[src/rtl/spart_rx_if.sv]
// Bus-side signal bundle of the SPART receive engine: serial input, baud tick,
// read strobe and the received-byte status returned to the bus interface.
interface spart_rx_if #(
    parameter int DATA_BITS = 8
);
    logic                 rxd;
    logic                 baud_tick;
    logic                 receive_read_en;
    logic [DATA_BITS-1:0] receive_read_line;
    logic                 rda;
    logic                 overrun;
    logic                 framing_err;

    modport master (
        output rxd,
        output baud_tick,
        output receive_read_en,
        input  receive_read_line,
        input  rda,
        input  overrun,
        input  framing_err
    );

    modport slave (
        input  rxd,
        input  baud_tick,
        input  receive_read_en,
        output receive_read_line,
        output rda,
        output overrun,
        output framing_err
    );
endinterface

[src/rtl/spart_rx.sv]
// SPART receive engine: deserialises 8N1 frames from rxd using a 16x oversample tick.
// Define SPART_RX_FRAMING_CHECK_EN to discard frames with a low stop bit and flag framing_err.
module spart_rx #(
    parameter int OVERSAMPLE = 16,
    parameter int DATA_BITS  = 8
) (
    input  logic      clk,
    input  logic      rst,
    spart_rx_if.slave bus
);

    localparam int TW = $clog2(OVERSAMPLE) + 1;
    localparam int BW = $clog2(DATA_BITS + 1);
    localparam logic [TW-1:0] HALF_TICKS = TW'(OVERSAMPLE / 2);
    localparam logic [TW-1:0] FULL_TICKS = TW'(OVERSAMPLE);
    localparam logic [BW-1:0] LAST_BIT   = BW'(DATA_BITS);

`ifdef SPART_RX_FRAMING_CHECK_EN
    typedef enum logic [2:0] {IDLE, START, DATA, STOP, BREAK} state_t;
`else
    typedef enum logic [1:0] {IDLE, START, DATA, STOP} state_t;
`endif

    state_t               state_q;
    logic                 rxd_meta_q;
    logic                 rxd_s_q;
    logic [TW-1:0]        tick_cnt_q;
    logic [TW-1:0]        tick_cnt_d;
    logic [BW-1:0]        bit_cnt_q;
    logic [BW-1:0]        bit_cnt_d;
    logic [DATA_BITS-1:0] shift_reg_q;
    logic [DATA_BITS-1:0] shift_reg_d;
    logic [DATA_BITS-1:0] read_line_q;
    logic                 rda_q;
    logic                 overrun_q;
    logic                 tick_done;
    logic                 load_en;

    // rxd is asynchronous; everything downstream uses only the synchronised copy.
    always_ff @(posedge clk) begin
        if (rst) begin
            rxd_meta_q <= 1'b1;
            rxd_s_q    <= 1'b1;
        end else begin
            rxd_meta_q <= bus.rxd;
            rxd_s_q    <= rxd_meta_q;
        end
    end

    assign tick_cnt_d  = tick_cnt_q + TW'(1);
    assign bit_cnt_d   = bit_cnt_q + BW'(1);
    assign shift_reg_d = {rxd_s_q, shift_reg_q[DATA_BITS-1:1]};
    assign tick_done   = bus.baud_tick && (tick_cnt_d == FULL_TICKS);

`ifdef SPART_RX_FRAMING_CHECK_EN
    logic framing_err_q;
    assign load_en         = (state_q == STOP) && tick_done && rxd_s_q;
    assign bus.framing_err = framing_err_q;
`else
    assign load_en         = (state_q == STOP) && tick_done;
    assign bus.framing_err = 1'b0;
`endif

    always_ff @(posedge clk) begin
        if (rst) begin
            state_q     <= IDLE;
            tick_cnt_q  <= '0;
            bit_cnt_q   <= '0;
            shift_reg_q <= '0;
            read_line_q <= '0;
            rda_q       <= 1'b0;
            overrun_q   <= 1'b0;
`ifdef SPART_RX_FRAMING_CHECK_EN
            framing_err_q <= 1'b0;
`endif
        end else begin
            case (state_q)
                IDLE: begin
                    if (!rxd_s_q) begin
                        state_q    <= START;
                        tick_cnt_q <= '0;
                    end
                end
                // Half a bit in, a high line means the low pulse was a glitch.
                START: begin
                    if (bus.baud_tick) begin
                        if (tick_cnt_d == HALF_TICKS) begin
                            if (rxd_s_q) begin
                                state_q <= IDLE;
                            end else begin
                                state_q    <= DATA;
                                tick_cnt_q <= '0;
                                bit_cnt_q  <= '0;
                            end
                        end else begin
                            tick_cnt_q <= tick_cnt_d;
                        end
                    end
                end
                DATA: begin
                    if (bus.baud_tick) begin
                        if (tick_done) begin
                            shift_reg_q <= shift_reg_d;
                            bit_cnt_q   <= bit_cnt_d;
                            tick_cnt_q  <= '0;
                            if (bit_cnt_d == LAST_BIT) begin
                                state_q <= STOP;
                            end
                        end else begin
                            tick_cnt_q <= tick_cnt_d;
                        end
                    end
                end
                STOP: begin
                    if (bus.baud_tick) begin
                        if (tick_done) begin
                            tick_cnt_q <= '0;
`ifdef SPART_RX_FRAMING_CHECK_EN
                            if (!rxd_s_q) begin
                                framing_err_q <= 1'b1;
                                state_q       <= BREAK;
                            end else begin
                                state_q <= IDLE;
                            end
`else
                            state_q <= IDLE;
`endif
                        end else begin
                            tick_cnt_q <= tick_cnt_d;
                        end
                    end
                end
`ifdef SPART_RX_FRAMING_CHECK_EN
                BREAK: begin
                    if (rxd_s_q) begin
                        state_q <= IDLE;
                    end
                end
`endif
                default: state_q <= IDLE;
            endcase

            // A load wins over a same-cycle read; that read consumed the old byte, so no overrun.
            if (load_en) begin
                read_line_q <= shift_reg_q;
                rda_q       <= 1'b1;
                if (rda_q && !bus.receive_read_en) begin
                    overrun_q <= 1'b1;
                end
            end else if (bus.receive_read_en) begin
                rda_q     <= 1'b0;
                overrun_q <= 1'b0;
            end
        end
    end

    assign bus.receive_read_line = read_line_q;
    assign bus.rda               = rda_q;
    assign bus.overrun           = overrun_q;

endmodule

[src/flat_wrapper.sv]
// flat-port wrapper written by rule: the top's interface ports become plain ports
module spart_rx_flat 
#(
    parameter int OVERSAMPLE = 16,
    parameter int DATA_BITS  = 8
)
  (clk, rst, bus_rxd, bus_baud_tick, bus_receive_read_en, bus_receive_read_line, bus_rda, bus_overrun, bus_framing_err);
  spart_rx_if #(.DATA_BITS(DATA_BITS)) bus_i ();
  input  logic clk;
  input  logic rst;
  input wire logic [$bits(bus_i.rxd)-1:0] bus_rxd;
  input wire logic [$bits(bus_i.baud_tick)-1:0] bus_baud_tick;
  input wire logic [$bits(bus_i.receive_read_en)-1:0] bus_receive_read_en;
  output wire logic [$bits(bus_i.receive_read_line)-1:0] bus_receive_read_line;
  output wire logic [$bits(bus_i.rda)-1:0] bus_rda;
  output wire logic [$bits(bus_i.overrun)-1:0] bus_overrun;
  output wire logic [$bits(bus_i.framing_err)-1:0] bus_framing_err;
  assign bus_i.rxd = bus_rxd;
  assign bus_i.baud_tick = bus_baud_tick;
  assign bus_i.receive_read_en = bus_receive_read_en;
  assign bus_receive_read_line = bus_i.receive_read_line;
  assign bus_rda = bus_i.rda;
  assign bus_overrun = bus_i.overrun;
  assign bus_framing_err = bus_i.framing_err;
  spart_rx #(.OVERSAMPLE(OVERSAMPLE), .DATA_BITS(DATA_BITS)) u_core (.clk(clk), .rst(rst), .bus(bus_i));
endmodule
[config.mk]
export PLATFORM = ihp-sg13g2
export DESIGN_NAME = spart_rx_flat
export DESIGN_NICKNAME = d
export VERILOG_FILES = /design/src/rtl/spart_rx_if.sv /design/src/rtl/spart_rx.sv /design/src/flat_wrapper.sv
export SDC_FILE = /design/constraint.sdc
export NUM_CORES = 1
export LEC_CHECK = 0
export ABC_AREA = 0
export BUFFER_PORTS_ARGS = -buffer_cell sg13g2_buf_2
export CAP_MARGIN = 20
export CORE_AREA = 30 30 110 113
export DETAILED_ROUTE_END_ITERATION = 6
export DIE_AREA = 0 0 140 143
export PLACE_DENSITY = 0.77
export SYNTH_ARGS = -nofsm -noshare
export SYNTH_HDL_FRONTEND = slang
export SYNTH_SLANG_ARGS = --single-unit
[constraint.sdc]
create_clock -name clk -period 1.3 [get_ports clk]
set_clock_uncertainty 0.15 [all_clocks]
set_input_delay 0.13 -clock clk [delete_from_list [all_inputs] [get_ports clk]]
set_output_delay 0.13 -clock clk [all_outputs]
set_load 0.03 [all_outputs]
==> results of run 1 <==
-- path summary, 6_finish.rpt --
check                               startpoint                                 to  slack [ns]  cells after the start
max          u_core.tick_cnt_q[1]$_SDFFE_PP0P_     u_core.state_q[0]$_SDFFE_PP0P_        0.11                      5
min                              bus_baud_tick  u_core.tick_cnt_q[0]$_SDFFE_PP0P_        0.03                      4
max reg2reg  u_core.tick_cnt_q[1]$_SDFFE_PP0P_     u_core.state_q[0]$_SDFFE_PP0P_        0.11                      5
min reg2reg       u_core.rxd_meta_q$_SDFF_PP1_          u_core.rxd_s_q$_SDFF_PP1_        0.13                      1
-- synthesized netlist by cell type (3+ instances only) --
library cell   n
a21oi_1       27
inv_1         10
nand3_1       11
a221oi_1       3
o21ai_1        5
or2_1          6
nor2_1         6
nand2_1       28
buf_1          6
nand2b_1      10
dfrbpq_1      31
a22oi_1        5
-- sequential cells by signal (all words and copies together), names as in the netlist, 2 cells and up --
register / cells
u_core.bus.receive_read_line: 8
u_core.shift_reg_q: 8
u_core.tick_cnt_q: 5
u_core.bit_cnt_q: 4
u_core.state_q: 2
-- routing by layer --
metal   GRT usage, %  vias up  part of all wire (%)
Metal5             0        -                     0
Metal4             0        0                  0.31
Metal3         5.778        6                    47
Metal2         7.870      552                    53
Metal1             -      709                     -
-- power groups by stage --
stage          sequential (mW)  combinational (mW)  clock [mW]
2_1_floorplan             1.32              0.0446           0
3_3_place_gp              1.32              0.0532           0
3_5_place_dp              1.32              0.0543           0
4_1_cts                   1.31              0.0598       0.494
5_1_grt                   1.31              0.0707       0.531
6_report                  1.31              0.0617       0.482
-- layout make-up --
| class | instances | area, sq um |
|---|---|---|
| clock inverters | 1 | 5.443 |
| tie cells | 32 | 232.2 |
| clock buffers | 9 | 130.6 |
| flip-flops and latches | 31 | 1519 |
| repair buffers | 34 | 304.8 |
| multi-input cells | 121 | 1136 |
| fillers | 369 | 2943 |
| inverters | 10 | 54.43 |
-- timing repair --
action,4_1_cts,5_1_grt
resized for setup,0,1
endpoints found under the hold margin,7,0
endpoints found under the setup margin,0,7
hold buffers,3,0
setup buffers,0,4
-- critical path: stages (launching register included) --
cell and delay (ns):
dfrbpq_1 0.22, nand3_1 0.10, buf_2 0.13, nor2_1 0.17, mux2_1 0.20, a21oi_1 0.08
-- kinds of logic after synthesis --
logic type             Yosys count
buffers and inverters           20
and+or+nand+nor                 78
AOI/OAI and AO/OA               42
other                            2
DFF                             31
muxes                            1
==> results.yml, run 1 <==
cells_and_area:
  areaGrowthSynthToFinish_pct: 19.18
  layout-drive-gt1-share_pct: 13.03
  layout.nets: 244
  fin_cells: 238
  design_area_sq_um: 3382
  diodes: 0
  utilization_pct: 53.47
  layout_common_cells: "dfrbpq_1 (31), tiehi (31), nand2_1 (28), a21oi_1 (27), buf_2 (17)"
critical_path:
  cp.required_ns: 1.24
  end_kind: "flip-flop"
  crit_type: "flip-flop to flip-flop"
  critPathArrivalTime_ns: 1.13
  cp-start-kind: "flip-flop"
  worstPathMaxFanout: 7
synth:
  synth_comb_area_leader: "simple AND/OR/NAND/NOR gates"
  syn-cell-area_sq_um: 2838
  synth_compound_area_share_pct: 14.57
  netlist_top_cells_area: "dfrbpq_1 (54%), a21oi_1 (8.6%), nand2_1 (7.2%)"
  yosys.area_share.simple_pct: 24.81
  postSynthCellCount: 174
  yosysSeqAreaShare_pct: 53.52
  synth.avg_cell_area_sq_um: 16.31
  yosys_register_bits: 31
  yosysTopAreaCell: "dfrbpq_1"
  synthFlopType: "dfrbpq_1"
  synth_mux_area_share_pct: 0.6394
  yosys_warnings: 1
  yosysTopAreaCellShare_pct: 53.52
  ys_types: 30
  synth_xor_area_share_pct: 0
placement:
  place_ws_ns: 0.07446
  io_buffer_count: 14
  numPlacedInstances: 221
  hpwl_mm: 3.433
  placed_cell_area_sq_um: 3166
  place.gp.congestion: 0.4864
clock_network:
  path_clk_slew_ns: 0.04
  clockBufferDepth: 2
  cts-buffers-inserted: 9
  clockRootBuffer: "buf_4"
  h-tree-depth: 3
  clkSinkCount: 31
  cts_tree: "done"
  clk-insertion-delay-late_ns: 0.23
timing:
  finalHoldViolCount: 0
  fin_ws_ns: 0.1104
  setup_viol: 0
  period_share_pct: 91.51
  tns_ns: 0
  rsz0062_at_grt: "no"
  final_max_slew_viol_count: 0
  fanout_violations: 0
  max_freq_ghz: 0.8406
  slew_headroom_pct: 92.47
  tightest_slew_ns: 0.1887
  fin_crit_ns: 1.190
  whs_ns: 0.02620
die:
  rows: 21
  dieWidth_um: 140
  num_io_pins: 16
  start_util_pct: 44.87
  tap_cells: 0
  die-area_sq_um: 20020
  die_y_um: 143
  core_area_sq_um: 6325
flow_run:
  max-cap-violations: 0
pwr:
  sw_frac_of_total_pct: 14.74
  clockPowerShare_pct: 26.0
  total_power_mw: 1.851
  p_seq_share_pct: 70.6
  peakVddDrop_uv: 3515
  powerDensity_nw_per_um2: 547.3
  power_leakage_nw: 193.9
  switchingPower_mw: 0.2728
  intPower_mw: 1.578
  combPwrFrac_pct: 3.3
drt:
  wl_per_cell_um: 18.95
  drc_errors: 0
  drt-total-wl_mm: 4.509
  drtIter0Drc: 69
  dr_wl_metal4_um: 14
  routed-via-count: 1267
  wl_metal2_mm: 2.379
  drtPass1Iterations: 4
  metal3WireLength_mm: 2.115
  drt-vias-per-instance: 5.324
  postRouteAntennaNets: 0
worst_hold_path:
  hold_path.class: "input pin to flip-flop"
global_route:
  globalRoute.totalOverflow: 0
  grt_pass1_wl_mm: 7.286
  antenna_found_initial: 0
  grt_pass1_vias: 1322
  grt_max_degree: 9
  track_usage_pct: 3.350
run_status:
  status: "finished clean"
No activity file was read; power rests on OpenSTA's default activity.
==> run 2: changes to the inputs <==
CORE_AREA = 30 30 102 122   (was 30 30 110 113)
DIE_AREA = 0 0 132 152   (was 0 0 140 143)
HOLD_SLACK_MARGIN = 0.02   (was not set)
==> results.yml, run 2 (synthesized netlist as in run 1, its figures left out) <==
die:
  core_area_sq_um: 6488
  die_y_um: 152
  num_io_pins: 16
  rows: 24
  die-area_sq_um: 20060
  start_util_pct: 43.74
  tap_cells: 0
  dieWidth_um: 132
placement:
  place_ws_ns: 0.06275
  place.gp.congestion: 0.4852
  io_buffer_count: 14
  hpwl_mm: 3.573
clock_network:
  path_clk_slew_ns: 0.04
  clkSinkCount: 31
  cts-buffers-inserted: 9
  cts_tree: "done"
  h-tree-depth: 3
  clockRootBuffer: "buf_4"
  clk-insertion-delay-late_ns: 0.22
  clockBufferDepth: 2
critical_path:
  cp.required_ns: 1.24
  critPathArrivalTime_ns: 1.16
  path_cells: "nand3_1 > buf_2 > nor3_2 > buf_1 > buf_1 > nand2b_1 > a21oi_1"
  end_kind: "flip-flop"
  cpMostUsedCell: "buf_1"
  cp-start-kind: "flip-flop"
  worstPathMaxFanout: 7
  cp_slowest_stage_delay_ns: 0.23
  slowest_stage: "dfrbpq_1"
  regToRegSetupSlack_ns: 0.09
  crit_type: "flip-flop to flip-flop"
timing:
  fanout_violations: 0
  fin_ws_ns: 0.08668
  final_max_slew_viol_count: 0
  finalHoldViolCount: 0
  max_freq_ghz: 0.8242
  tightest_slew_ns: 0.1740
  setup_viol: 0
  tns_ns: 0
  slew_headroom_pct: 93.06
  period_share_pct: 93.33
  fin_crit_ns: 1.213
cells_and_area:
  layout-drive-gt1-share_pct: 13.19
  areaGrowthSynthToFinish_pct: 18.29
  layout.nets: 241
  layout_common_cells: "dfrbpq_1 (31), tiehi (31), nand2_1 (28), a21oi_1 (27), buf_2 (16)"
  diodes: 0
drt:
  routed-via-count: 1276
  drc_errors: 0
  drtPass1Iterations: 4
  drt-total-wl_mm: 4.554
  drt-vias-per-instance: 5.430
  postRouteAntennaNets: 0
  drtIter0Drc: 69
  wl_per_cell_um: 19.38
global_route:
  globalRoute.totalOverflow: 0
  grt_pass1_wl_mm: 7.617
  track_usage_pct: 3.304
  grt_pass1_vias: 1244
  grt_max_degree: 9
  antenna_found_initial: 0
pwr:
  total_power_mw: 1.840
  powerDensity_nw_per_um2: 548.1
  power_leakage_nw: 202.2
  peakVddDrop_uv: 5956
worst_hold_path:
  hold_path.class: "input pin to flip-flop"
run_status:
  status: "finished clean"
flow_run:
  max-cap-violations: 0
==> run 2: cell types whose count changed in the layout (fill, tap and decap cells not counted), sizes merged <==
cell and delta:
buf -2, dlygate4sd3 -1
==> run 2: area by class of cell <==
class,instances,area (sq um)
Multi-Input combinational cell,121,1136
Clock inverter,1,5.443
Fill cell,402,3132
Clock buffer,9,130.6
Inverter,10,54.43
Tie cell,32,232.2
Timing Repair Buffer,31,279.4
Sequential cell,31,1519
==> run 2: through the flow <==
| stage | instance area, sq um | util (%) | hold slack [ns] | cells |
|---|---|---|---|---|
| floorplan | 3055 | - | 0.08517 | 204 |
| global placement | 3166 | 48.80 | 0.1251 | 221 |
| detailed placement | 3166 | 48.80 | 0.1303 | 221 |
| CTS | 3335 | 51.40 | 0.03777 | 233 |
| global route | 3357 | 51.73 | 0.02983 | 235 |
| finish | 3357 | 51.73 | 0.04716 | 235 |
==> run 2: critical path: cells and delay by family (launching register included) <==
| family | cells | cell delay, ns |
|---|---|---|
| compound gates | 1 | 0.06 |
| buf+inv | 3 | 0.34 |
| simple gates | 3 | 0.32 |
| flops | 1 | 0.23 |
==> run 2: path summary, 6_finish.rpt <==
path                                      from                                      endpoint  depth (start not counted)
max          u_core.tick_cnt_q[0]$_SDFFE_PP0P_  u_core.bus.receive_read_line[7]$_SDFFE_PP0P_                          7
min                              bus_baud_tick             u_core.tick_cnt_q[0]$_SDFFE_PP0P_                          4
max reg2reg  u_core.tick_cnt_q[0]$_SDFFE_PP0P_  u_core.bus.receive_read_line[7]$_SDFFE_PP0P_                          7
min reg2reg       u_core.rxd_meta_q$_SDFF_PP1_                     u_core.rxd_s_q$_SDFF_PP1_                          1
==> run 2: report_power, final <==
group / switching [mW] / internal [mW] / total [mW]
registers: 0.00700 / 1.30 / 1.31
logic: 0.0386 / 0.0201 / 0.0587
clock network: 0.217 / 0.255 / 0.472
total: 0.263 / 1.58 / 1.84
==> run 2: per-layer routing <==
layer / part of all wire [%] / routed length (um) / global-route usage, %
Metal3: 38 / 1735 / 4.715
Metal5: 0 / 0 / 0
Metal2: 59 / 2669 / 8.975
Metal4: 3.3 / 149 / 0
==> run 2: what timing repair did <==
item	4_1_cts	5_1_grt
endpoints found under the setup margin	0	7
gates resized for setup	0	2
setup buffers	0	2
hold endpoints to repair	3	0
hold buffers	2	0
==> run 3: changes to the inputs <==
CORE_AREA = 30 30 112 135   (was 30 30 102 122)
DIE_AREA = 0 0 142 165   (was 0 0 132 152)
PLACE_DENSITY = 0.64   (was 0.77)
==> results.yml, run 3 (synthesized netlist as in run 1, its figures left out) <==
drt:
  postRouteAntennaNets: 0
  wl_metal2_mm: 2.503
  wl_per_cell_um: 18.70
  drtPass1Iterations: 4
  dr_wl_metal4_um: 66
  drt-vias-per-instance: 5.368
  drc_errors: 0
  drt-total-wl_mm: 4.526
  routed-via-count: 1299
  metal3WireLength_mm: 1.956
  drtIter0Drc: 38
die:
  tap_cells: 0
  die_y_um: 165
  core_area_sq_um: 8328
  num_io_pins: 16
  rows: 27
  start_util_pct: 34.07
  die-area_sq_um: 23430
  dieWidth_um: 142
placement:
  place.gp.congestion: 0.4695
  place_ws_ns: 0.04246
  io_buffer_count: 14
  hpwl_mm: 3.529
timing:
  finalHoldViolCount: 0
  period_share_pct: 91.12
  fin_ws_ns: 0.1154
  tns_ns: 0
  rsz0062_at_grt: "no"
  final_max_slew_viol_count: 0
  fanout_violations: 0
  max_freq_ghz: 0.8442
  tightest_slew_ns: 0.2315
  fin_crit_ns: 1.185
  setup_viol: 0
  slew_headroom_pct: 90.77
global_route:
  grt_pass1_wl_mm: 7.243
  grt_max_degree: 9
  antenna_found_initial: 0
  grt_pass1_vias: 1271
  track_usage_pct: 2.795
  globalRoute.totalOverflow: 0
critical_path:
  cp-start-kind: "flip-flop"
  end_kind: "flip-flop"
  worstPathMaxFanout: 7
  critPathArrivalTime_ns: 1.13
  crit_type: "flip-flop to flip-flop"
  cp.required_ns: 1.24
clock_network:
  cts_tree: "done"
  ctsResizeCount: 0
  h-tree-depth: 3
  cts-buffers-inserted: 9
  clk-insertion-delay-late_ns: 0.22
  path_clk_slew_ns: 0.04
  clockBufferDepth: 2
  clkSinkCount: 31
  clockRootBuffer: "buf_4"
cells_and_area:
  layout-drive-gt1-share_pct: 12.81
  layout.nets: 248
  utilization_pct: 41.02
  areaGrowthSynthToFinish_pct: 20.40
  diodes: 0
  layout_common_cells: "dfrbpq_1 (31), tiehi (31), nand2_1 (28), a21oi_1 (27), buf_1 (18)"
pwr:
  powerDensity_nw_per_um2: 538.8
  power_leakage_nw: 314.8
  peakVddDrop_uv: 3082
  total_power_mw: 1.841
worst_hold_path:
  hold_path.class: "input pin to flip-flop"
flow_run:
  max-cap-violations: 0
run_status:
  status: "finished clean"
run 3: cell count changes in the layout (fill, tap and decap cells not counted):
cell | previous run | this run
buf_1 | 12 | 18
dlygate4sd3_1 | 2 | 3
run 3: where the power goes:
part / switching (mW) / internal, mW
sequential: 0.00671 / 1.30
combinational: 0.0396 / 0.0226
clock: 0.215 / 0.254
run 3: what timing repair did:
| action | in CTS | in global routing |
|---|---|---|
| setup buffers | 0 | 2 |
| endpoints found under the hold margin | 4 | 0 |
| hold buffers | 3 | 0 |
| endpoints found under the setup margin | 0 | 11 |
run 3: worst max-delay path: stages, from the launching register on:
cell      delay (ns)
dfrbpq_1        0.21
nand2b_2        0.17
nor3_2          0.23
nand4_1         0.18
a22oi_1         0.11
run 3: final timing paths:
path / depth (start not counted) / end / slack (ns) / start
min reg2reg: 1 / u_core.rxd_s_q$_SDFF_PP1_ / 0.14 / u_core.rxd_meta_q$_SDFF_PP1_
min: 3 / u_core.tick_cnt_q[1]$_SDFFE_PP0P_ / 0.03 / bus_baud_tick
max reg2reg: 4 / u_core.bit_cnt_q[2]$_SDFFE_PP0P_ / 0.12 / u_core.tick_cnt_q[4]$_SDFFE_PP0P_
max: 4 / u_core.bit_cnt_q[2]$_SDFFE_PP0P_ / 0.12 / u_core.tick_cnt_q[4]$_SDFFE_PP0P_
run 3: layout make-up:
class	instances	area, sq um
Multi-Input combinational cell	121	1136
Timing Repair Buffer	38	339.3
Sequential cell	31	1519
Clock buffer	9	130.6
Inverter	10	54.43
Tie cell	32	232.2
Clock inverter	1	5.443
Fill cell	537	4912
run 3: stage by stage:
step	area (sq um)	hold WS (ns)	std cells
3_3_place_gp	3210	0.1202	227
2_1_floorplan	3055	0.08517	204
5_1_grt	3417	0.03082	242
6_report	3417	0.02978	242
3_5_place_dp	3210	0.1267	227
4_1_cts	3395	0.02282	240
run 3: routing by layer:
| metal | part of all wire [%] | vias up | global-route usage, % |
|---|---|---|---|
| Metal5 | 0 | - | 0 |
| Metal4 | 1.5 | 0 | 0 |
| Metal3 | 43 | 19 | 4.300 |
| Metal2 | 55 | 557 | 7.212 |
| Metal1 | - | 723 | - |
